$ cat src/rtl/serial_adder.sv
// rtl/serial_adder.sv - bit-serial LSB-first adder, one bit per clock
// Optional signed-overflow flag (ovf port) enabled by defining SERIAL_ADDER_OVF_EN.
module serial_adder #(
    parameter int WIDTH = 8
) (
    input  logic             clk,
    input  logic             rst_n,
    input  logic             start,
    input  logic [WIDTH-1:0] a,
    input  logic [WIDTH-1:0] b,
    input  logic             cin,
    output logic             busy,
    output logic             done,
    output logic [WIDTH-1:0] sum,
    output logic             cout
`ifdef SERIAL_ADDER_OVF_EN
    ,
    output logic             ovf
`endif
);

    localparam int CW = (WIDTH > 1) ? $clog2(WIDTH) : 1;

    typedef enum logic [1:0] {
        IDLE = 2'd0,
        RUN  = 2'd1,
        DONE = 2'd2
    } state_t;

    state_t           state_q;
    state_t           state_d;
    logic [WIDTH-1:0] a_sh;
    logic [WIDTH-1:0] b_sh;
    logic             carry;
    logic [CW-1:0]    cnt;
    logic             last_bit;
    logic             s_bit;
    logic             c_nxt;

    assign last_bit = (cnt == CW'(WIDTH - 1));
    assign s_bit    = a_sh[0] ^ b_sh[0] ^ carry;
    assign c_nxt    = (a_sh[0] & b_sh[0]) | (carry & (a_sh[0] ^ b_sh[0]));
    assign busy     = (state_q == RUN);
    assign done     = (state_q == DONE);

    always_ff @(posedge clk or negedge rst_n) begin
        if (!rst_n) begin
            state_q <= IDLE;
        end else begin
            state_q <= state_d;
        end
    end

    always_comb begin
        state_d = state_q;
        case (state_q)
            IDLE:    if (start) state_d = RUN;
            RUN:     if (last_bit) state_d = DONE;
            DONE:    state_d = IDLE;
            default: state_d = IDLE;
        endcase
    end

    // Sum fills from the MSB end so after WIDTH shifts bit 0 lands in sum[0].
    always_ff @(posedge clk or negedge rst_n) begin
        if (!rst_n) begin
            carry <= 1'b0;
            cnt   <= '0;
            sum   <= '0;
            cout  <= 1'b0;
`ifdef SERIAL_ADDER_OVF_EN
            ovf   <= 1'b0;
`endif
        end else begin
            case (state_q)
                IDLE: begin
                    if (start) begin
                        carry <= cin;
                        cnt   <= '0;
                        sum   <= '0;
                    end
                end
                RUN: begin
                    sum   <= {s_bit, sum[WIDTH-1:1]};
                    carry <= c_nxt;
                    cnt   <= cnt + CW'(1);
                    if (last_bit) begin
                        cout <= c_nxt;
`ifdef SERIAL_ADDER_OVF_EN
                        ovf  <= carry ^ c_nxt;
`endif
                    end
                end
                default: ;
            endcase
        end
    end

    // Operand shifters carry no reset; their contents only matter after a capture.
    always_ff @(posedge clk) begin
        if (state_q == IDLE && start) begin
            a_sh <= a;
            b_sh <= b;
        end else if (state_q == RUN) begin
            a_sh <= {1'b0, a_sh[WIDTH-1:1]};
            b_sh <= {1'b0, b_sh[WIDTH-1:1]};
        end
    end

endmodule

$ cat config.mk
export PLATFORM = asap7
export DESIGN_NAME = serial_adder
export DESIGN_NICKNAME = d
export VERILOG_FILES = /design/src/rtl/serial_adder.sv
export SDC_FILE = /design/constraint.sdc
export NUM_CORES = 1
export LEC_CHECK = 0
export BUFFER_PORTS_ARGS = -buffer_cell BUFx3_ASAP7_75t_R
export CAP_MARGIN = 10
export CORE_MARGIN = 3
export CORE_UTILIZATION = 55
export CORNER = BC
export DETAILED_ROUTE_END_ITERATION = 7
export PLACE_DENSITY = 0.8
export SYNTH_ARGS = -nofsm -noshare
export SYNTH_HDL_FRONTEND = slang
export SYNTH_SLANG_ARGS = --single-unit
$ cat constraint.sdc
# times in ps, capacitances in fF
create_clock -name clk -period 166 [get_ports clk]
set_input_delay 33.2 -clock clk [delete_from_list [all_inputs] [get_ports clk]]
set_output_delay 33.2 -clock clk [all_outputs]
set_load 5 [all_outputs]
**Word level (Yosys, flattened, before mapping)**

Index checks and enable logic that the tools add are counted.

- Flip-flop bits (word level): 31
- Bits of input ports: 20
- Logic and storage cells: 38

- Add/sub/neg operators: 1
- Equality and inequality tests: 5
- Multiplexer cells: 13
- Bitwise gates (word level): 5
- Reduce and logical (&&, ||, !) cells: 7

Operators by type and width:

| cell | number |
|---|---|
| $mux 8 | 5 |
| $pmux 8 s2 | 1 |
| $pmux 3 s2 | 1 |
| $reduce_and 2->1 | 3 |
| $mux 2 | 2 |
| $pmux 2 s2 | 1 |
| $reduce_bool 2->1 | 2 |
| $add 3x1->3 const B | 1 |
| $eq 3x3->1 const B | 1 |
| $mux 3 | 1 |
| $and 1x1->1 | 2 |
| $eq 2x1->1 const B | 1 |
| $eq 2x2->1 const B | 1 |
| $logic_not 2->1 | 1 |
| $ne 2x1->1 const B | 1 |
| $ne 2x2->1 const B | 1 |
| $pmux 1 s2 | 1 |
| $xor 1x1->1 | 2 |
| $logic_and 1x1->1 | 1 |
| $mux 1 | 1 |
| $or 1x1->1 | 1 |

**Longest topological paths before layout**

Gate-level depths: netlist of run 1.

- Depth after elaboration: 4
- Depth in mapped cells: 5
- Gate-level depth less buffers: 5

**Worst setup path after synthesis of run 1**

Ideal clock, no wire load.

- Kind: register to register
- From: reg state_q[0]
- To: reg cnt[1]
- Setup time: 14.7 ps
- Data arrival time: 125.1 ps
- Data required time: 151.3 ps
- Setup slack: 26.2 ps
- Stages on the path, launching flop included: 5
- Path buffers: 1
- Period minus slack after synthesis: 139.8 ps
- Cells stage by stage: DFFASRHQNx1 > INVx1 > BUFx2 > AND4x1 > AO211x2

- Longest elaborated chain between the ends: 3
- Elaborated cells on any way between the ends: 6
- Classes of those cells: eq/ne: 2; mux: 1; reduce/logical: 3

RTL lines:

| element | line | RTL |
|---|---|---|
| from (decl) | 30 | `state_t state_q;` |
| from (signal assigned) | 50 | `state_q <= state_d;` |
| $eq 2x1->1 / $logic_not 2->1 (equally long branches) | 75 | `case (state_q)` |
| $reduce_bool 2->1 (no line) / $ne 2x2->1 (equally long branches) | - |  |
| $reduce_and 2->1 (no line) | - |  |
| to (signal assigned) | 86 | `cnt <= cnt + CW'(1);` |
| to (decl) | 35 | `logic [CW-1:0] cnt;` |

Parallel ways exist; a longest one is shown, timed or not.
A chain may end at the register's enable or synchronous reset.

**Worst setup path in the final report of run 1**

- From: reg state_q[1]
- To: out busy

- Longest elaborated chain between the ends: 1

RTL lines:

| element | line | RTL |
|---|---|---|
| $eq 2x1->1 | 43 | `assign busy = (state_q == RUN);` |
| to (decl) | 12 | `output logic busy,` |

Every way passes these cells.

==> metrics list, run 1 <==
- After detailed routing, the total wire length is 450 um.
- Final HPWL from detailed placement: roughly 340 um
- Final number of hold-violating endpoints: 0
* CTS HTree Levels: 2
- Number of top-level pins: 31
* Peak Freq: approximately 5800 MHz
- The detailed router finished its first iteration with 99 violations.
* Wire length of the first global-routing pass: 707 um
- Final hold analysis gives a worst-case slack of 2.479 ps.
* Element type at the critical path end: primary output
- Max Buffers Root-to-Sink: 2
- For the pin with the worst max-slew slack, the measured transition is 84.91 ps.
- Setup violations remaining at the end of the flow were counted as 2.
- Final cycle utilization of the critical path: 103.8%
- Clock transition time at the flip-flop clock pins of the worst setup and hold paths: 24 ps
- Synthesis instantiated 24 different standard cells from the library.
- Gate Count Post-Synth: 146
- Power per Cell Area: 54350 nW/um^2
- GR Overflow Total: 0
* Tightest Hold Check Type: input port to async pin
- After synthesis the netlist holds a flip-flop and latch count of 31.
- Compared with the post-synthesis result, the final layout area differs by 28.01%.
- P_leak: 13.86 nW
* Worst setup path category: flop to primary output
* Final antenna-violating net count: 0
* Commonest cells after routing, fill and taps aside: BUFx3_ASAP7_75t_R, INVx1_ASAP7_75t_R, AO32x1_ASAP7_75t_R, AO21x1_ASAP7_75t_R, DFFHQNx1_ASAP7_75t_R
- A synthesized cell averages 0.1401 um^2.
* Initial standard-cell utilization of the core: 59.65%
* Violated checks: negative setup slack
- VDD sags by at most 13.68 mV.
- Commonest non-fill, non-tap cell in the layout: BUFx3_ASAP7_75t_R
- Once routing completed, OpenROAD measured the worst setup slack at -6.318 ps.
* Setup repair after global routing missed its margin: yes
* Critical path required time: 133 ps
- TritonCTS built the clock tree.
- Root Buffer: BUFx2_ASAP7_75t_R
* Worst max-slew margin expressed relative to the limit: between 70% and 80%
* Routed via count: 1547
- Sequential cells were found to cover 50.61% of the synthesized design area.
* Run status: complete, but fails checks
- Entering global routing, the biggest net connects 24 pins.
* Vias in the first global route: 1455
* Netlist Area Pre-Place: 20.46 um^2
- Along the worst path, the maximum fanout reaches 4.
- Core utilization of the finished layout: 76.36%
- In the routed layout, each cell is associated on average with a via count of 6.340.
- The die covers between 100 and 150 um^2.
- For this run, the detailed router's first-pass iteration total came to 3.
- Category of the worst setup path launch point: flop
- From left edge to right edge, the die measures ~12 um.
- For this run, the post-layout net count is 222.
- Share of cells above drive strength 1: 35.15%
* Total count of max-transition violations in the final report: 0
- GP Congestion: 0.4858
- Clock period minus final worst setup slack: 172.3 ps
- For the worst setup path, the data arrival time is 139 ps.
* Die Y-Extent: 12.10 um
- Antenna diode count: 0
* Worst-skew pair later-pin latency: 37 ps
- In this run the tool buffered the top-level ports with 30 buffer cells.
- Worst clock skew: between 3 and 4 ps
- Post-route DRC violation count: 0
- The number of clock buffers added by TritonCTS is 5.
* Mean routed wirelength per cell: 1.844 um
- Global Route Usage Sum: around 3.7%
* Max-cap viol count: 0
- Site row count: 21
- The core region is 34.29 um^2.
- Total clock sinks: 31
- For this run, the number of Yosys warnings is 1.
-- state kept, by name, indices dropped and copies added, names as in the netlist --
register,flops
a_sh,8
b_sh,8
carry,1
cnt,3
cout,1
state_q,2
sum,8
-- final timing paths --
kind	from	end	slack (ps)	depth (start not counted)
min in group clk	a[7]	a_sh[7]	8	2
max in group asynchronous	rst_n	state_q[1]	149	2
min	rst_n	cnt[0]	2	2
min reg2reg	cout	cout	40	1
max reg2reg	state_q[1]	cnt[1]	8	3
max	state_q[1]	busy	-6	3
-- synth_stat cells --
cell type / count / area (um^2)
AND2x2_ASAP7_75t_R: 2 / 0.1750
AND3x1_ASAP7_75t_R: 2 / 0.1750
AND3x2_ASAP7_75t_R: 1 / 0.1021
AND4x1_ASAP7_75t_R: 2 / 0.2041
AND5x1_ASAP7_75t_R: 1 / 0.1166
AO211x2_ASAP7_75t_R: 1 / 0.2333
AO21x1_ASAP7_75t_R: 16 / 1.400
AO21x2_ASAP7_75t_R: 3 / 0.3062
AO31x2_ASAP7_75t_R: 1 / 0.2333
AO32x1_ASAP7_75t_R: 23 / 2.683
AOI211x1_ASAP7_75t_R: 2 / 0.3499
AOI21x1_ASAP7_75t_R: 1 / 0.1166
BUFx2_ASAP7_75t_R: 7 / 0.5103
BUFx3_ASAP7_75t_R: 1 / 0.08748
BUFx6f_ASAP7_75t_R: 3 / 0.4374
DFFASRHQNx1_ASAP7_75t_R: 15 / 5.686
DFFHQNx1_ASAP7_75t_R: 16 / 4.666
FAx1_ASAP7_75t_R: 1 / 0.2041
INVx1_ASAP7_75t_R: 35 / 1.531
NOR2x1_ASAP7_75t_R: 1 / 0.08748
OA21x2_ASAP7_75t_R: 8 / 0.8165
OAI21x1_ASAP7_75t_R: 1 / 0.1166
OR3x1_ASAP7_75t_R: 2 / 0.1750
TIEHIx1_ASAP7_75t_R: 1 / 0.04374
-- layer usage --
metal,vias up,track usage [%],wire length (um)
M7,-,0,0
M6,0,0,0
M5,0,1.910,37
M4,23,1.825,45
M3,109,6.614,201
M2,814,7.975,166
M1,601,-,-
-- final cells by class --
type / instances / area [um^2]
sequential: 31 / 10.35
clock inverter: 2 / 0.1458
timing repair buffer: 45 / 4.155
clock buffer: 6 / 0.4811
tie: 15 / 0.6561
fill: 171 / 8.106
tap: 42 / 1.225
multi-input combinational: 68 / 7.611
inverter: 35 / 1.560
-- worst max-delay path, stage by stage, from the launching register on --
cell                     delay, ps
DFFASRHQNx1_ASAP7_75t_R         56
BUFx6f_ASAP7_75t_R              19
AND2x4_ASAP7_75t_R              13
BUFx6f_ASAP7_75t_R              13
-- power breakdown --
group | switching [W] | total [W] | internal (W)
clock | 0.000103 | 0.000164 | 0.0000614
sequential | 0.0000555 | 0.000525 | 0.000470
combinational | 0.000375 | 0.000734 | 0.000359
total | 0.000533 | 0.00142 | 0.000891
-- logic make-up after synthesis --
logic type | share of synthesized area, %
AOI/OAI and AO/OA | 30.58
DFF | 50.61
adders and majority gates | 0.9979
and+or+nand+nor | 5.061
other | 0.2138
buffers and inverters | 12.54
-- per-stage QoR --
step | setup slack [ps] | TNS, ps | std cells | instance area, um^2 | power, W
final | -6.318 | -10.06 | 244 | 26.19 | 0.001423
after global routing | -11.24 | -20.89 | 244 | 26.19 | 0.001472
after CTS | -6.967 | -13.23 | 241 | 25.92 | 0.001412
after detailed placement | 7.100 | 0 | 230 | 24.73 | 0.001229
after global placement | 12.35 | 0 | 230 | 24.73 | 0.001213
after floorplan | 26.20 | 0 | 160 | 21.07 | 0.001089
-- timing repair --
| action | 4_1_cts | 5_1_grt |
|---|---|---|
| gates resized for setup | 10 | 0 |
| hold endpoints to repair | 15 | 0 |
| pin swaps | 0 | 1 |
| endpoints found under the setup margin | 2 | 2 |
| setup buffers | 2 | 3 |
| hold buffers | 1 | 0 |
No activity file was read; power rests on OpenSTA's default activity.
==> inputs of run 2 (changes only) <==
--- a/config.mk
+++ b/config.mk
@@ -11,7 +11,7 @@
 export CORE_UTILIZATION = 55
 export CORNER = BC
 export DETAILED_ROUTE_END_ITERATION = 7
-export PLACE_DENSITY = 0.8
+export PLACE_DENSITY = 0.86
 export SYNTH_ARGS = -nofsm -noshare
 export SYNTH_HDL_FRONTEND = slang
 export SYNTH_SLANG_ARGS = --single-unit
==> metrics list, run 2 (same netlist as run 1, synthesis figures left out) <==
- The measured slew at the worst slew-check pin came to 40.79 ps (-44.12 ps).
- The global-route wire length before repair was 722 um (+2.1%).
* Final HPWL from detailed placement: 348.4 um (+2.0%)
* Share of cells above drive strength 1: 34.98% (-0.17 points)
- Maximum number of pins on one net before global-route repair: 18 (-25%)
* DIE WIDTH: 12.10 um (unchanged)
* Global Route Usage Sum: 3.731% (+0.0082 points)
* Setup WS post-layout: -11.87 ps (-5.554 ps)
- The number of nets in the finished design is 223 (+0.45%).
* Post-route DRC violation count: 0 (unchanged)
- Routed length on M3: 203 um (+1.0%)
- CTS HTree Levels: 2 (unchanged)
* Max-cap viol count: 0 (unchanged)
- The setup slack of the worst register-to-register path was 6 ps (-2 ps).
- The post-route M2 wirelength came to 158 um (-4.8%).
* Number of search-and-repair iterations in the first detailed-routing pass: 3 (unchanged)
- Tightest Hold Check Type: input port to async pin
* Worst setup path category: flop to primary output
- Max Buffers Root-to-Sink: 2 (unchanged)
* Via density: 6.290 (-0.79%)
* Final setup fails: 2 (unchanged)
- Vias in the first global route: 1482 (+1.9%)
* Die Y-Extent: 12.10 um (unchanged)
- Setup repair after global routing missed its margin: yes
- The number of DRC markers in iteration 0 is 37 (-63%).
* Synth-to-Final Area Change: 28.94%
- The TritonCTS buffer count was 5 (unchanged).
- The worst slew slack as a fraction of its limit was 87.25% (+14 points).
- The filler cell count in the final layout is 167 (-2.3%).
- Category of the worst setup path launch point: flop
- Critical path required time: 133 ps (about the same)
- Largest registers: a_sh: 8 flops, b_sh: 8 flops, sum: 8 flops
- Maximum fanout count along the critical path: 6 (+2)
* Placed Cells incl. Taps: 232 (+0.87%)
- Clock transition time at the flip-flop clock pins of the worst setup and hold paths: 21 ps (-3 ps)
* Mean routed wirelength per cell: 1.812 um (-1.7%)
- Total count of max-transition violations in the final report: 0 (unchanged)
- The total count of hold-check failures in the final report was 0 (unchanged).
- The area of the die is 146.4 um^2 (unchanged).
- The worst register-to-register path ends at carry.
* Worst Reg2Reg Path Length in Cells: 5 (+2)
* Peak Freq: 5622 MHz (-3.1%)
- The time the final worst path needs with I/O delays and setup was 177.9 ps (+5.554 ps).
- Power per Cell Area: 55140 nW/um^2 (+1.5%)
* Routed via count: 1541 (-0.39%)
* Antenna diode count: 0 (unchanged)
- The top-level port count was 31 (unchanged).
* Root Buffer: BUFx2_ASAP7_75t_R
* Number of non-filler instances in the completed layout: 245 (+0.41%)
- Commonest cells after routing, fill and taps aside: BUFx3_ASAP7_75t_R, INVx1_ASAP7_75t_R, AO32x1_ASAP7_75t_R, AO21x1_ASAP7_75t_R, DFFHQNx1_ASAP7_75t_R
- STA classifies the critical path endpoint as a primary output.
* Core utilization of the finished layout: 76.91% (+0.55 points)
- The leakage power summed over all cells is 14.12 nW (+1.9%).
- Worst clock skew: 2.961 ps (-0.5756 ps)
* Total clock sinks: 31 (unchanged)
* Run status: complete, but fails checks
- The length of routed M4 wiring was 45 um (unchanged).
- The final cycle utilization of the critical path came to 107.2% (+3.3 points).
- The initial core utilization was 59.65% (unchanged).
- GR Overflow Total: 0 (unchanged)
- Commonest non-fill, non-tap cell in the layout: BUFx3_ASAP7_75t_R
- TritonCTS clock tree: built
- The number of nets with antenna violations after routing was 0 (unchanged).
- The weighted congestion reported at the end of routability-driven placement was 0.4798 (-1.2%).
- The count of input and output buffers is 30 (unchanged).
- The data arrival at the endpoint of the critical path came to 145 ps (+6 ps).
- Reg2reg start: state_q[1]
- The final wirelength is 444 um (-1.3%).
* Area of the core region: 34.29 um^2 (unchanged)
- The worst IR drop on VDD came to 12.61 mV (-7.8%).
* Site row count: 21 (unchanged)
- The clock network latency to the later pin of the worst-skew pair was 37 ps (about the same).
- The final reports fail on negative setup slack.
run 2: critical path: stages, from the launching register on:
cell and delay, ps:
DFFASRHQNx1_ASAP7_75t_R 58, BUFx3_ASAP7_75t_R 22, AND2x4_ASAP7_75t_R 14, BUFx6f_ASAP7_75t_R 13
run 2: power breakdown:
part / switching (W) / total, W / internal, W
clock network: 0.0000932 / 0.000196 / 0.000103
registers: 0.0000584 / 0.000529 / 0.000470
logic: 0.000371 / 0.000730 / 0.000359
run 2: worst max-delay path by stage:
stage	startpoint	endpoint	slack, ps	depth (start not counted)
global route	state_q[0]	done	-17	3
detailed placement	state_q[0]	cnt[1]	9	4
CTS	state_q[0]	done	-12	3
global placement	state_q[0]	cnt[1]	12	4
floorplan	state_q[0]	cnt[1]	26	4
finish	state_q[0]	done	-12	3
run 2: area by class of cell:
cell class / instances / area [um^2] / share of cell area, %
Multi-Input combinational cell: 68 / 7.611 / 28.86
Tap cell: 42 / 1.225 / 4.643
Inverter: 35 / 1.545 / 5.860
Sequential cell: 31 / 10.35 / 39.25
Timing Repair Buffer: 46 / 4.214 / 15.98
Tie cell: 15 / 0.6561 / 2.488
Clock buffer: 8 / 0.7727 / 2.930
run 2: what timing repair did:
item	in CTS	in global routing
setup endpoints to repair	2	3
hold buffers	1	0
pin swaps	0	0
endpoints found under the hold margin	15	0
gates resized for setup	7	1
setup buffers	4	0
gates cloned	0	0
run 2: stage by stage:
step | hold WS, ps | worst slack [ps] | power [W] | setup TNS (ps) | instance area, um^2
after floorplan | 16.30 | 26.20 | 0.001089 | 0 | 21.07
after global placement | 37.44 | 12.04 | 0.001219 | 0 | 24.90
after detailed placement | 37.51 | 8.959 | 0.001235 | 0 | 24.90
after CTS | 4.834 | -12.45 | 0.001457 | -16.80 | 26.35
after global routing | 3.634 | -16.70 | 0.001502 | -25.79 | 26.38
final | 4.945 | -11.87 | 0.001454 | -15.85 | 26.38
run 2: routing by layer:
metal / vias up / part of all wire [%] / track usage [%]
M1: 603 / - / -
M2: 802 / 36 / 7.546
M3: 112 / 46 / 6.838
M4: 24 / 10 / 1.906
M5: 0 / 8.6 / 2.074
M6: 0 / 0 / 0
M7: - / 0 / 0
